<file path="config.mk">
export PLATFORM = asap7
export DESIGN_NAME = tick_countdown_timer
export DESIGN_NICKNAME = d
export VERILOG_FILES = /design/src/rtl/tick_countdown_timer.sv
export SDC_FILE = /design/constraint.sdc
export NUM_CORES = 1
export LEC_CHECK = 0
export ABC_AREA = 1
export ABC_CLOCK_PERIOD_IN_PS = 620
export BUFFER_PORTS_ARGS = -buffer_cell BUFx2_ASAP7_75t_R
export CAP_MARGIN = 5
export CORE_MARGIN = 1.5
export CORE_UTILIZATION = 55
export CORNER = TC
export CTS_CLUSTER_DIAMETER = 25
export DETAILED_ROUTE_END_ITERATION = 10
export HOLD_SLACK_MARGIN = 5.0
export PLACE_DENSITY = 0.85
export SYNTH_ARGS = -nofsm -noshare
export SYNTH_HDL_FRONTEND = slang
export SYNTH_SLANG_ARGS = --single-unit
</file>
<file path="constraint.sdc">
# times in ps, capacitances in fF
create_clock -name freq_in -period 620 [get_ports freq_in]
set_clock_uncertainty 20 [all_clocks]
set_input_delay 31 -clock freq_in [delete_from_list [all_inputs] [get_ports freq_in]]
set_output_delay 31 -clock freq_in [all_outputs]
set_load 5 [all_outputs]
</file>
<file path="src/rtl/tick_countdown_timer.sv">
// Seconds countdown timer driven by the board's slow divider tick.
// Synchronises the tick, counts a loaded value down to zero, reports binary/BCD time left.
module tick_countdown_timer #(
  parameter int MAX_SEC = 99,
  parameter int W       = 7
) (
  input  logic         freq_in,
  input  logic         reset_n,
  input  logic         tick_in,
  input  logic         load,
  input  logic [W-1:0] load_sec,
  input  logic         start,
  input  logic         pause,
  input  logic         clear,
  output logic [W-1:0] remaining,
  output logic [3:0]   bcd_tens,
  output logic [3:0]   bcd_ones,
  output logic         running,
  output logic         done,
  output logic         expired
);

  typedef enum logic [1:0] {
    ST_IDLE,
    ST_RUN,
    ST_HOLD,
    ST_DONE
  } state_e;

  localparam logic [W-1:0] MAX_VAL = W'(MAX_SEC);
  localparam logic [W-1:0] TEN     = W'(10);

  state_e       state_q, state_d;
  logic [W-1:0] remaining_q, remaining_d;
  logic         sync1_q, sync2_q, prev_q;
  logic         running_q, done_q, expired_q;
  logic         tick_evt;
  logic [W-1:0] load_val;

  assign tick_evt = sync2_q & ~prev_q;
  assign load_val = (load_sec > MAX_VAL) ? MAX_VAL : load_sec;

  // Commands with no effect in the current state are skipped, letting the next
  // lower-priority input act.
  always_comb begin
    // NOTE: every combinational output gets a default first so no latch is inferred.
    state_d     = state_q;
    remaining_d = remaining_q;
    case (state_q)
      ST_IDLE: begin
        if (clear) begin
          remaining_d = '0;
        end else if (load) begin
          remaining_d = load_val;
        end else if (start && remaining_q != '0) begin
          state_d = ST_RUN;
        end
      end
      ST_RUN: begin
        if (clear) begin
          state_d     = ST_IDLE;
          remaining_d = '0;
        end else if (pause) begin
          state_d = ST_HOLD;
        end else if (tick_evt && remaining_q != '0) begin
          remaining_d = remaining_q - 1'b1;
          if (remaining_q == W'(1)) state_d = ST_DONE;
        end
      end
      ST_HOLD: begin
        if (clear) begin
          state_d     = ST_IDLE;
          remaining_d = '0;
        end else if (load) begin
          state_d     = ST_IDLE;
          remaining_d = load_val;
        end else if (start) begin
          state_d = ST_RUN;
        end
      end
      ST_DONE: begin
        if (clear) begin
          state_d     = ST_IDLE;
          remaining_d = '0;
        end else if (load) begin
          state_d     = ST_IDLE;
          remaining_d = load_val;
        end
      end
      default: begin
        state_d     = ST_IDLE;
        remaining_d = '0;
      end
    endcase
  end

  // Tick flops reset high so an idle-high tick at reset release is not an edge.
  always_ff @(posedge freq_in or negedge reset_n) begin
    if (!reset_n) begin
      sync1_q     <= 1'b1;
      sync2_q     <= 1'b1;
      prev_q      <= 1'b1;
      state_q     <= ST_IDLE;
      remaining_q <= '0;
      running_q   <= 1'b0;
      done_q      <= 1'b0;
      expired_q   <= 1'b0;
    end else begin
      // NOTE: non-blocking assignments so every flop samples pre-edge values.
      sync1_q     <= tick_in;
      sync2_q     <= sync1_q;
      prev_q      <= sync2_q;
      state_q     <= state_d;
      remaining_q <= remaining_d;
      running_q   <= (state_d == ST_RUN);
      done_q      <= (state_d == ST_DONE);
      expired_q   <= (state_d == ST_DONE) && (state_q != ST_DONE);
    end
  end

  assign remaining = remaining_q;
  assign bcd_tens  = 4'(remaining_q / TEN);
  assign bcd_ones  = 4'(remaining_q % TEN);
  assign running   = running_q;
  assign done      = done_q;
  assign expired   = expired_q;

endmodule

</file>
* Word-level counts from Yosys, hierarchy flattened *
Cells that the tools add are included.

word-level totals
  bits in registers = 15
  input bits = 14
  output and inout port bits = 18

cells by class
  add/sub/neg operators = 1
  divide/modulo/power cells = 2
  magnitude comparators = 1
  equal/unequal tests = 10
  multiplexer cells = 20
  bitwise gates (word level) = 2
  reduce and logical (&&, ||, !) cells = 7

operators by type and width
  kind                                                                     number
  7-bit two-way mux                                                        6
  2-bit two-way mux                                                        12
  7-bit case mux with 2 select lines                                       1
  2-bit case mux with 4 select lines                                       1
  7-bit by 4-bit divider with 7-bit output, second input constant          1
  7-bit by 1-bit equality test with 1-bit output, second input constant    1
  7-bit greater-than comparator, second input constant                     1
  7-bit by 4-bit modulo with 7-bit output, second input constant           1
  7-bit nonzero test                                                       1
  7-bit by 1-bit subtractor with 7-bit output, second input constant       1
  2-bit equality test, second input constant                               3
  3-bit inequality test, second input constant                             2
  2-bit by 1-bit equality test with 1-bit output, second input constant    2
  1-bit logical AND                                                        3
  3-bit by 1-bit inequality test with 1-bit output, second input constant  1
  3-bit AND reduction                                                      1
  3-bit OR reduction                                                       1
  2-bit zero test                                                          1
  2-bit inequality test, second input constant                             1
  1-bit bitwise AND                                                        1
  1-bit NOT                                                                1

* Logic depth before layout (Yosys ltp) *
Gate-level depths: netlist of the first run.

  depth in word-level cells = 9
  gate-level depth with buffers = 14
  depth with buffers taken out = 13

* Worst setup path before layout of the first run *
Ideal clock, no wire load.

  path type = register to output
  start = reg remaining_q[4], in the netlist remaining[4]
  end = out bcd_ones[2]
  data arrival time = 349.4 ps
  required time = 569.0 ps
  slack = 219.6 ps
  cell stages (with the launch flop) = 14
  cells stage by stage = DFFASRHQNx1 BUFx12f INVx8 NOR2x2 NOR2x2 INVx3 OAI21x1 NAND2x1 NAND2x1 OR3x1 AND3x2 AOI21x1 NAND2x1 NAND2x2

on the way
  longest elaborated chain between the ends = 1

ends and longest elaborated chain
  what                                     line  RTL
  from (decl)                              34    logic [W-1:0] remaining_q, remaining_d;
  from (signal assigned)                   114   remaining_q <= remaining_d;
  7-bit by 4-bit modulo with 7-bit output  123   assign bcd_ones = 4'(remaining_q % TEN);
  to (decl)                                17    output logic [3:0] bcd_ones,

Every way passes these cells.

* Worst setup path after layout of the first run *
  start = reg remaining_q[4], in the netlist remaining[4]
  end = out bcd_ones[1]

Same word-level chain as after synthesis.

==> metrics.md, run 1 <==
| Metric | Value |
|---|---|
| Sw frac | around half |
| Cell-by-cell listing of the critical path | NOR2x1, INVx2, AOI21x1, OAI21x1, XOR2x2, AOI21x1, OAI21x1, NAND3x1, AOI21x1, XOR2x1, BUFx2 |
| Power share of the clock group | between 10% and 20% |
| Reported leakage power | ~0.017 uW |
| Number of global-route vias before repair | roughly 1500 |
| Final Instance Area | approximately 25 um^2 |
| Clock tree sinks | 15 |
| Sequential cell area | 5.686 um^2 |
| Number of max-slew violations in the final report | 0 |
| H-tree lvl count | 1 |
| Area used by multi-input combinational logic | roughly 12 um^2 |
| Startpoint of the most critical hold path | load_sec[2] |
| Number of vias per cell after detailed routing | 6.008 |
| Worst-margin pin slew | 114.3 ps |
| Layout overhead on the synthesized area | 20.13% |
| Fillers | 204 |
| Clk buf depth | 2 |
| Data required time at the worst endpoint | about 570 ps |
| Slowest cell on the critical path | DFFASRHQNx1 |
| Peak ir drop on the vdd network | 1373 uV |
| Resize count post-CTS | 0 |
| Synthesis Warnings | 1 |
| Count of antenna diodes in the layout | 0 |
| Instance area at placement | ~24 um^2 |
| Mean post-synth cell area | about 0.12 um^2 |
| WHS Path Cells | 3 |
| Path type of the worst setup path | reg -> out |
| P_sw | ~77 uW |
| Number of distinct library cells after synthesis | 34 |
| CP most frequent cell | AOI21x1 |
| Pin count of the biggest net entering global routing | 16 |
| Unrepaired setup endpoints after global routing | no |
| Max_slew headroom | around 64% |
| Vias post-DR | between 1500 and 2000 |
| Post-detailed-route wirelength per cell | between 1 and 1.5 um |
| First-pass DRT Iterations | 3 |
| Upper clock frequency limit | ~2000 MHz |
| HPWL Detailed | roughly 300 um |
| Largest fanout on the critical path | 6 |
| Post-synthesis instance total | 170 |
| Number of hold buffers added after CTS | 8 |
| All-layer global routing usage | 5.870% |
| Number of buffers inserted to repair setup after CTS | 0 |
| Clock latency on the worst-skew pair | 44 ps |
| Power density normalized to cell area | between 6000 and 7000 nW/um^2 |
| Starting utilization of the core area | 57.06% |
| Path depth of the worst reg2reg path | 9 |
| Startpoint of the worst register-to-register path | remaining[2]$_DFFE_PN0P_ |
| Post-layout nets | roughly 230 |
| Number of top-level pins | 32 |
| Die boundary width | between 9 and 10 um |
| Seq cells post-synth | 15 |
| Share of total power in sequential cells | a little over 20% |
| Internal power of the cells | 71.25 uW |
| Logic depth of the worst setup path including buffers | 11 |
| Portion of the post-synthesis area used by sequential elements | between 20% and 30% |
| Most frequently used flop master after synthesis | DFFASRHQNx1 |
| WHS Endpoint | remaining[2]$_DFFE_PN0P_ |
| Number of buffers added by the clock tree synthesis step | 3 |
| CTS tree | done |
| Final clock period utilization by the worst path | between 80 and 90% |
| Critical path endpoint category | output port |
| Placeable core region | around 36 um^2 |
| Maximum Capacitance Violations | 0 |
| ANT nets after route | 0 |
| DRC marker count from the first detailed-route iteration | 30 |
| Worst hold path class | in -> reg |
| Grt total ovfl | 0 |
| Cell at the root of the clock tree | BUFx2 |
| Final wirelength | 371 um |
| DIE HEIGHT | between 9 and 10 um |
| Die area | 82.90 um^2 |
| Async set or reset register ratio after synthesis | between 90% and 100% |
| Final hold slack | 8.421 ps |
| Worst R2R End | remaining[4]$_DFFE_PN0P_ |
| Worst-case register-to-register setup slack | about 210 ps |
| Number of rows created at floorplan | 22 |
| Startpoint Class | register |
| DR DRC count | 0 |
| Final weighted congestion in routability-driven placement | ~0.48 |
| First-pass GRT wire length | between 600 and 700 um |
| Data arrival at the endpoint of the critical path | approximately 450 ps |
| Clock input transition at the sequential cells of the worst setup and hold paths | approximately 28 ps |
| Proportion of layout cells with a drive suffix above 1 | between 30 and 40% |
| Port Buffer Count | 31 |
| Accumulated negative setup slack | 0 ps |
| Post-layout utilization of the core | about two thirds |
| Kind of cell adding the most delay to the critical path | compound AO/OA/AOI/OAI gates |
| Buffer and inverter count on the worst path | 2 |
| Setup Viol. Count Final | 0 |
| Comb pwr share | 65.2% |
| Final period demand of the worst path | between 400 and 500 ps |
| Slowest cell delay on critical path | roughly 100 ps |
| Number of failing hold endpoints at the final stage | 0 |
| Sum of internal, switching and leakage power | roughly 150 uW |
| Summed instance area of the synthesized netlist | a little over 20 um^2 |
| Status | complete, no violations |
[how the worst max path moves through the flow]
stage                   to  slack [ps]                      from
2_1_floorplan  bcd_ones[2]         220  remaining[4]$_DFFE_PN0P_
3_3_place_gp   bcd_ones[1]         183  remaining[4]$_DFFE_PN0P_
3_5_place_dp   bcd_ones[1]         178  remaining[4]$_DFFE_PN0P_
4_1_cts        bcd_ones[1]         125  remaining[4]$_DFFE_PN0P_
5_1_grt        bcd_ones[2]         109  remaining[4]$_DFFE_PN0P_
6_report       bcd_ones[1]         124  remaining[4]$_DFFE_PN0P_
[Yosys cell counts (3+ instances only)]
cell type | count | area [um^2]
OAI21x1 | 12 | 1.400
INVx1 | 30 | 1.312
AO21x1 | 9 | 0.7873
AND2x2 | 4 | 0.3499
INVx2 | 3 | 0.1750
NAND2x1 | 12 | 1.050
AND3x1 | 4 | 0.3499
XOR2x2 | 6 | 0.9623
AOI21x1 | 8 | 0.9331
NOR2x1 | 21 | 1.837
AOI211x1 | 3 | 0.5249
BUFx3 | 3 | 0.2624
AO32x1 | 5 | 0.5832
BUFx2 | 3 | 0.2187
DFFASRHQNx1 | 15 | 5.686
OA21x2 | 5 | 0.5103
[stage by stage]
step,setup slack (ps),instances
after global routing,108.6,262
after global placement,182.6,250
final,123.8,262
after CTS,124.8,262
after floorplan,219.6,184
after detailed placement,177.9,250
[cell families (layout without fill, tap and decap cells)]
group                  count (synthesis)  after routing  share of synthesized area (%)
AO/OA/AOI/OAI                         48             48                          26.96
XOR/XNOR                               7              7                          5.548
buffers and inverters                 46             80                          14.30
flip-flops                            15             15                          27.74
other                                  1             15                         0.2134
AND/OR/NAND/NOR                       53             53                          25.25
[placed cells by master, fill, tap and decap left out, drive strengths merged]
master     synthesis  final
NAND3              2      2
NOR3               2      2
OAI22              2      2
OA211              2      2
AOI211             3      3
AO21               9      9
AOI21              8      8
OR5                2      2
OR3                2      2
AND2               4      4
OAI21             12     12
AO32               5      5
BUF                9     43
INV               37     37
XOR2               7      7
DFFASRHQN         15     15
TIEHI              1     15
AO22               2      2
OA21               5      5
NAND2             13     13
AND3               5      5
NOR2              23     23
[power groups by stage]
stage               clock network, uW  registers, uW  logic (uW)
finish                           21.4           30.1        96.4
global route                     22.1           30.4         101
CTS                              21.5           30.1        96.9
detailed placement                  0           30.7        95.8
global placement                    0           30.7        95.3
floorplan                           0           25.7        87.1
[layout make-up]
type	count	share of cell area [%]
clock buffers	4	1.717
inverters	37	7.697
multi-input cells	108	48.08
flip-flops and latches	15	23.09
well taps	44	5.210
tie cells	15	2.664
repair buffers	39	11.55
[per-layer routing]
layer | routed length (um) | up-vias | global-route usage [%] | part of all wire, %
M6 | 0 | 0 | 0 | 0
M2 | 138 | 831 | 13.72 | 37
M1 | - | 626 | - | -
M4 | 44 | 22 | 1.939 | 12
M3 | 165 | 95 | 10.61 | 44
M7 | 0 | - | 0 | 0
M5 | 22 | 0 | 2.545 | 5.9
[tightest hold or removal path: cells and delay by family]
family / cells / cell delay [ps]
AO/OA/AOI/OAI: 2 / 42
buffers and inverters: 1 / 17
[sequential cells by signal, summed over array words and instances, names as in the netlist]
register and flops:
done 1, prev_q 1, sync2_q 1, running 1, expired 1, state_q 2
remaining 7, sync1_q 1
No activity file was read; power rests on OpenSTA's default activity.
==> run 2, diff against run 1 <==
--- a/config.mk
+++ b/config.mk
@@ -6,7 +6,7 @@
 export NUM_CORES = 1
 export LEC_CHECK = 0
 export ABC_AREA = 1
-export ABC_CLOCK_PERIOD_IN_PS = 620
+export ABC_CLOCK_PERIOD_IN_PS = 480
 export BUFFER_PORTS_ARGS = -buffer_cell BUFx2_ASAP7_75t_R
 export CAP_MARGIN = 5
 export CORE_MARGIN = 1.5
==> constraint.sdc (replaced) <==
# times in ps, capacitances in fF
create_clock -name freq_in -period 480 [get_ports freq_in]
set_clock_uncertainty 20 [all_clocks]
set_input_delay 24 -clock freq_in [delete_from_list [all_inputs] [get_ports freq_in]]
set_output_delay 24 -clock freq_in [all_outputs]
set_load 5 [all_outputs]
==> metrics.md, run 2 (same netlist as run 1, synthesis figures left out) <==
| Metric | Value |
|---|---|
| Status | complete, no violations (unchanged) |
| Final wirelength | 387 um (was 371 um) |
| Layout overhead on the synthesized area | 24.47% (was 20.13%) |
| First-pass DRT Iterations | 3 (unchanged) |
| Startpoint Class | register (unchanged) |
| Placement Setup Slack | 48.44 ps (was 177.9 ps) |
| CTS tree | done (unchanged) |
| Final period demand of the worst path | about 460 ps |
| Setup Viol. Count Final | 0 (unchanged) |
| Post-layout nets | 243 (was 233) |
| Die boundary width | 9.105 um (unchanged) |
| HPWL Detailed | 300.6 um (was 299.9 um) |
| Number of rows created at floorplan | 22 (unchanged) |
| Worst hold path class | in -> async (was in -> reg) |
| Internal power of the cells | 95.49 uW (was 71.25 uW) |
| Largest fanout on the critical path | 5 (was 6) |
| ANT nets after route | 0 (unchanged) |
| Number of failing hold endpoints at the final stage | 0 (unchanged) |
| Most common cell after layout, fill and taps aside | BUFx2 (unchanged) |
| Grt total ovfl | 0 (unchanged) |
| Cell at the root of the clock tree | BUFx2 (unchanged) |
| All-layer global routing usage | 6.195% (was 5.870%) |
| Worst setup slack after layout | 15.69 ps (was 123.8 ps) |
| Final weighted congestion in routability-driven placement | 0.4879 (was 0.4846) |
| Peak ir drop on the vdd network | 1782 uV (was 1373 uV) |
| Max_slew headroom | 63.16% (was 64.28%) |
| Die area | 82.90 um^2 (unchanged) |
| DIE HEIGHT | 9.105 um (unchanged) |
| Path type of the worst setup path | reg -> out (unchanged) |
| Number of vias per cell after detailed routing | 5.930 (was 6.008) |
| Final clock period utilization by the worst path | between 90 and 100% |
| Vias post-DR | 1613 (was 1574) |
| Number of global-route vias before repair | 1561 (was 1461) |
| Resize count post-CTS | 0 (unchanged) |
| Post-detailed-route wirelength per cell | 1.423 um (was 1.416 um) |
| Max reg flops | 7 (unchanged) |
| Pin count of the biggest net entering global routing | 16 (unchanged) |
| Upper clock frequency limit | 2154 MHz |
| Detail Route M3 WL | 188 um (was 165 um) |
| DRC marker count from the first detailed-route iteration | 37 (was 30) |
| Data required time at the worst endpoint | 436 ps (was 569 ps) |
| First-pass GRT wire length | 653 um (was 627 um) |
| Power density normalized to cell area | 7667 nW/um^2 (was 6002 nW/um^2) |
| Data arrival at the endpoint of the critical path | 420 ps (was 445 ps) |
| Comb pwr share | 68.0% (was 65.2%) |
| Clock tree sinks | 15 (unchanged) |
| Critical path endpoint category | output port (unchanged) |
| Proportion of layout cells with a drive suffix above 1 | 35.53% (was 32.57%) |
| Number of buffers added by the clock tree synthesis step | 3 (unchanged) |
| Most frequent cells in the layout | 45 x BUFx2, 30 x INVx1, 21 x NOR2x1 (was 42 x BUFx2, 30 x INVx1, 21 x NOR2x1) |
| DR DRC count | 0 (unchanged) |
| Clk buf depth | 2 (unchanged) |
| Reported leakage power | 0.01825 uW (was 0.01692 uW) |
| Unrepaired setup endpoints after global routing | no (unchanged) |
| Accumulated negative setup slack | 0 ps (unchanged) |
| Share of total power in sequential cells | 17.8% (was 20.3%) |
| H-tree lvl count | 1 (unchanged) |
| Maximum Capacitance Violations | 0 (unchanged) |
| Fillers | 218 (was 204) |
| Number of top-level pins | 32 (unchanged) |
| Number of max-slew violations in the final report | 0 (unchanged) |
| Clock input transition at the sequential cells of the worst setup and hold paths | 29 ps (was 28 ps) |
| Port Buffer Count | 31 (unchanged) |
| P_sw | 100.1 uW (was 76.54 uW) |
| Power share of the clock group | 14.2% (was 14.4%) |
| Starting utilization of the core area | 57.06% (unchanged) |
| Length of routed wiring on M2 | 135 um (was 138 um) |
| Worst-margin pin slew | 117.9 ps (was 114.3 ps) |
| Count of antenna diodes in the layout | 0 (unchanged) |
| Clock latency on the worst-skew pair | 44 ps (about the same) |
| Sw frac | 51.18% (was 51.78%) |
| Placeable core region | 35.93 um^2 (unchanged) |
| M4 wire length | 42 um (was 44 um) |
[run 2: what timing repair did]
action	CTS	global route
setup buffers	5	0
hold buffers	11	0
endpoints found under the hold margin	21	0
endpoints found under the setup margin	2	0
[run 2: path summary, 6_finish.rpt]
check	start	end	slack (ps)	cells after the start
worst min-delay path	reset_n	expired$_DFF_PN0_	7	4
worst max register to register	remaining[2]$_DFFE_PN0P_	remaining[4]$_DFFE_PN0P_	68	9
worst min register to register	sync1_q$_DFF_PN1_	sync2_q$_DFF_PN1_	27	1
max in group asynchronous	reset_n	sync1_q$_DFF_PN1_	388	4
worst max-delay path	remaining[4]$_DFFE_PN0P_	bcd_ones[2]	16	15
min in group freq_in	tick_in	sync1_q$_DFF_PN1_	7	4
[run 2: worst max-delay path, stage by stage, from the launching register on]
cell and delay, ps:
DFFASRHQNx1 68, BUFx6f 27, INVx8 10, NOR2x2 14
NOR2x2 18, INVx3 15, NOR2x1 12, AO21x1 37
INVx1 31, NOR2x1 15, INVx1 11, AND3x2 35
AOI21x1 19, NAND2x1 22, NAND2x2 10, BUFx2 27
[run 2: through the flow]
stage                     utilization [%]  hold slack, ps  area, um^2  power [uW]  std cells
after CTS                           71.02           5.762       25.52       196.1        272
after global placement              66.23           9.427       23.79       164.0        252
after floorplan                         -          -22.67       21.11       145.7        184
after global routing                71.02           6.306       25.52       202.9        272
final                               71.02           7.027       25.52       195.6        272
after detailed placement            66.23           9.517       23.79       164.4        252
[run 2: final cells by class]
class / count / area, um^2 / area share (%)
timing repair buffer: 49 / 3.732 / 14.63
tie: 15 / 0.6561 / 2.571
clock buffer: 4 / 0.4228 / 1.657
tap: 44 / 1.283 / 5.029
multi-input combinational: 108 / 11.84 / 46.40
sequential: 15 / 5.686 / 22.29
inverter: 37 / 1.895 / 7.429
[run 2: routing by layer]
layer	track usage [%]	up-vias	part of all wire, %
M4	1.990	22	11
M6	0	0	0
M3	12.26	93	49
M7	0	-	0
M5	2.386	0	5.4
M2	13.56	853	35
M1	-	645	-
[run 2: power by group through the flow]
| stage | combinational (uW) | sequential [uW] | clock [uW] |
|---|---|---|---|
| floorplan | 113 | 33.2 | 0 |
| global placement | 126 | 37.7 | 0 |
| detailed placement | 127 | 37.8 | 0 |
| CTS | 134 | 34.7 | 27.9 |
| global route | 139 | 35.1 | 29.0 |
| finish | 133 | 34.8 | 27.8 |
==> run 3, diff against run 2 <==
--- a/config.mk
+++ b/config.mk
@@ -5,7 +5,6 @@
 export SDC_FILE = /design/constraint.sdc
 export NUM_CORES = 1
 export LEC_CHECK = 0
-export ABC_AREA = 1
 export ABC_CLOCK_PERIOD_IN_PS = 480
 export BUFFER_PORTS_ARGS = -buffer_cell BUFx2_ASAP7_75t_R
 export CAP_MARGIN = 5
@@ -16,6 +15,7 @@
 export DETAILED_ROUTE_END_ITERATION = 10
 export HOLD_SLACK_MARGIN = 5.0
 export PLACE_DENSITY = 0.85
+export SETUP_SLACK_MARGIN = 15.0
 export SYNTH_ARGS = -nofsm -noshare
 export SYNTH_HDL_FRONTEND = slang
 export SYNTH_SLANG_ARGS = --single-unit
==> metrics.md, run 3 <==
| Metric | Value |
|---|---|
| Status | complete, no violations (unchanged) |
| Most frequently used flop master after synthesis | DFFASRHQNx1 (unchanged) |
| Final weighted congestion in routability-driven placement | 0.5390 (was 0.4879) |
| Post-detailed-route wirelength per cell | 1.669 um (was 1.423 um) |
| Detail Route M3 WL | 202 um (was 188 um) |
| DRC marker count from the first detailed-route iteration | 76 (was 37) |
| Die area | 79.35 um^2 (was 82.90 um^2) |
| Layout Cells excl Fill | 248 (was 272) |
| M4 wire length | 50 um (was 42 um) |
| Clock tree sinks | 15 (unchanged) |
| Length of routed wiring on M2 | 142 um (was 135 um) |
| Post-synthesis instance total | 154 (was 170) |
| Buffer and inverter count on the worst path | 2 (was 6) |
| Final period demand of the worst path | 406.7 ps (was 464.3 ps) |
| Async set or reset register ratio after synthesis | 100.0% (unchanged) |
| Grt total ovfl | 0 (unchanged) |
| Cell at the root of the clock tree | BUFx2 (unchanged) |
| Critical path endpoint category | output port (unchanged) |
| Fillers | 178 (was 218) |
| First-pass GRT wire length | 661 um (was 653 um) |
| DR DRC count | 0 (unchanged) |
| Number of buffers added by the clock tree synthesis step | 3 (unchanged) |
| ANT nets after route | 0 (unchanged) |
| Startpoint Class | register (unchanged) |
| Cell-by-cell listing of the critical path | INVx1, AND3x1, OA21x2, OR5x1, XNOR2x1, BUFx2 (was BUFx6f, INVx8, NOR2x2, NOR2x2, INVx3, NOR2x1, AO21x1, INVx1, NOR2x1, INVx1, AND3x2, AOI21x1, NAND2x1, NAND2x2, BUFx2) |
| Post-layout nets | 221 (was 243) |
| Mean post-synth cell area | 0.1247 um^2 (was 0.1206 um^2) |
| Unrepaired setup endpoints after global routing | no (unchanged) |
| Max reg flops | 7 (unchanged) |
| Proportion of layout cells with a drive suffix above 1 | 36.89% (was 35.53%) |
| Placement Setup Slack | 127.6 ps (was 48.44 ps) |
| Accumulated negative setup slack | 0 ps (unchanged) |
| CTS tree | done (unchanged) |
| Final wirelength | 414 um (was 387 um) |
| Summed instance area of the synthesized netlist | 19.20 um^2 (was 20.50 um^2) |
| Number of vias per cell after detailed routing | 6.718 (was 5.930) |
| Number of global-route vias before repair | 1525 (was 1561) |
| Dominant cell by count in the synthesized netlist | AO21x1 (was INVx1) |
| Maximum Capacitance Violations | 0 (unchanged) |
| Clock input transition at the sequential cells of the worst setup and hold paths | 28 ps (was 29 ps) |
| Kind of cell adding the most delay to the critical path | flip-flops (was simple AND/OR/NAND/NOR gates) |
| Count of antenna diodes in the layout | 0 (unchanged) |
| Path type of the worst setup path | reg -> out (unchanged) |
| HPWL Detailed | 321.5 um (was 300.6 um) |
| Area contributors post-synth | DFFASRHQNx1 30%, AO21x1 7.7%, AO32x1 5.5% (was DFFASRHQNx1 28%, NOR2x1 9.0%, OAI21x1 6.8%) |
| Reported leakage power | 0.01689 uW (was 0.01825 uW) |
| Upper clock frequency limit | 2459 MHz (was 2154 MHz) |
| Share of the synthesized area in the top cell type | 29.61% (was 27.74%) |
| Max_slew headroom | 61.78% (was 63.16%) |
| First-pass DRT Iterations | 4 (was 3) |
| Power density normalized to cell area | 5701 nW/um^2 (was 7667 nW/um^2) |
| Layout overhead on the synthesized area | 22.17% (was 24.47%) |
| Starting utilization of the core area | 57.54% (was 57.06%) |
| Leading cell types by count after synthesis | 17 x AO21x1, 15 x DFFASRHQNx1, 15 x INVx1 (was 30 x INVx1, 21 x NOR2x1, 15 x DFFASRHQNx1) |
| Area used by multi-input combinational logic | 11.10 um^2 (was 11.84 um^2) |
| Number of buffers inserted to repair setup after CTS | 0 (was 5) |
| Number of max-slew violations in the final report | 0 (unchanged) |
| Worst-margin pin slew | 122.3 ps (was 117.9 ps) |
| Worst hold path class | in -> async (unchanged) |
| Clock latency on the worst-skew pair | 44 ps (about the same) |
| DIE HEIGHT | 8.908 um (was 9.105 um) |
| Number of rows created at floorplan | 21 (was 22) |
| Sequential cell area | 5.686 um^2 (unchanged) |
| Slowest cell on the critical path | DFFASRHQNx1 (unchanged) |
| Synthesis Warnings | 1 (unchanged) |
| Peak ir drop on the vdd network | 3159 uV (was 1782 uV) |
| Post-synth top area cell | DFFASRHQNx1 (unchanged) |
| Placeable core region | 33.37 um^2 (was 35.93 um^2) |
| Data arrival at the endpoint of the critical path | 363 ps (was 420 ps) |
| Most frequent cells in the layout | 48 x BUFx2, 17 x AO21x1, 15 x INVx1, 15 x DFFASRHQNx1, 15 x TIEHIx1 (was 45 x BUFx2, 30 x INVx1, 21 x NOR2x1) |
| Final clock period utilization by the worst path | 84.73% (was 96.73%) |
| Portion of the post-synthesis area used by sequential elements | 29.61% (was 27.74%) |
| Number of failing hold endpoints at the final stage | 0 (unchanged) |
| Most common cell after layout, fill and taps aside | BUFx2 (unchanged) |
| Port Buffer Count | 31 (unchanged) |
| Vias post-DR | 1666 (was 1613) |
| Seq cells post-synth | 15 (unchanged) |
| Worst setup slack after layout | 73.27 ps (was 15.69 ps) |
| Largest fanout on the critical path | 14 (was 5) |
| Data required time at the worst endpoint | 436 ps (about the same) |
| Number of distinct library cells after synthesis | 33 (was 34) |
| Die boundary width | 8.908 um (was 9.105 um) |
| Setup Viol. Count Final | 0 (unchanged) |
| Pin count of the biggest net entering global routing | 16 (unchanged) |
| Number of top-level pins | 32 (unchanged) |
| Clk buf depth | 2 (unchanged) |
| H-tree lvl count | 1 (unchanged) |
| Placed insts | 230 (was 252) |
| Slowest cell delay on critical path | 110 ps (was 68 ps) |
| All-layer global routing usage | 6.368% (was 6.195%) |
==> run 3: changes by cell type in the layout (fill, tap and decap cells not counted), moves of 6 or more <==
cell / previous run / this run
INVx1: 30 / 15
NOR2x1: 21 / 11
AO21x1: 9 / 17
OAI21x1: 12 / 5
BUFx3: 6 / 0
XOR2x2: 6 / 0
==> run 3: stage by stage <==
step	hold slack, ps	utilization, %	power [uW]	cell area (um^2)
6_report	6.770	70.29	133.8	23.46
3_5_place_dp	9.563	65.97	105.0	22.02
4_1_cts	5.670	70.29	134.0	23.46
2_1_floorplan	-22.67	-	96.04	19.81
3_3_place_gp	9.520	65.97	104.3	22.02
5_1_grt	5.713	70.29	138.2	23.46
==> run 3: cell type report <==
type	count	share of cell area (%)
Timing Repair Buffer	45	13.98
Tie cell	15	2.797
Inverter	21	4.661
Multi-Input combinational cell	106	47.30
Tap cell	42	5.221
Clock buffer	4	1.802
Sequential cell	15	24.24
==> run 3: worst paths after layout <==
check | from | endpoint | slack (ps) | depth (start not counted)
max reg2reg | remaining[2]$_DFFE_PN0P_ | expired$_DFF_PN0_ | 131 | 7
min | reset_n | state_q[0]$_DFF_PN0_ | 7 | 4
min reg2reg | sync1_q$_DFF_PN1_ | sync2_q$_DFF_PN1_ | 27 | 1
max | remaining[1]$_DFFE_PN0P_ | bcd_ones[1] | 73 | 6
max in group asynchronous | reset_n | sync1_q$_DFF_PN1_ | 389 | 4
min in group freq_in | load | state_q[1]$_DFF_PN0_ | 8 | 3
==> run 3: routing by layer <==
metal	GRT usage, %	vias to the layer above	part of all wire [%]
M1	-	642	-
M2	13.97	870	34
M3	12.84	134	49
M4	2.029	20	12
M5	2.193	0	4.3
M6	0	0	0
M7	0	-	0
==> run 3: logic make-up after synthesis <==
group                      Yosys count  synth area share [%]
other                                1                0.2278
adders and majority gates            1                0.6834
and+or+nand+nor                     49                 23.92
DFF                                 15                 29.61
AOI/OAI and AO/OA                   54                 31.44
xor gates and xnor gates             2                 1.746
buffers and inverters               32                 12.38
==> run 3: repair_timing <==
action / 4_1_cts / 5_1_grt
hold buffers: 14 / 0
hold endpoints to repair: 24 / 0
gates resized for setup: 0 / 0
==> run 3: tightest hold or removal path, delay by kind of cell <==
kind | cells | cell delay (ps)
buffers and inverters | 4 | 82
==> run 3: where the power goes <==
part	switching (uW)	internal, uW
clock	12.3	15.1
sequential	9.26	29.4
combinational	39.1	28.6
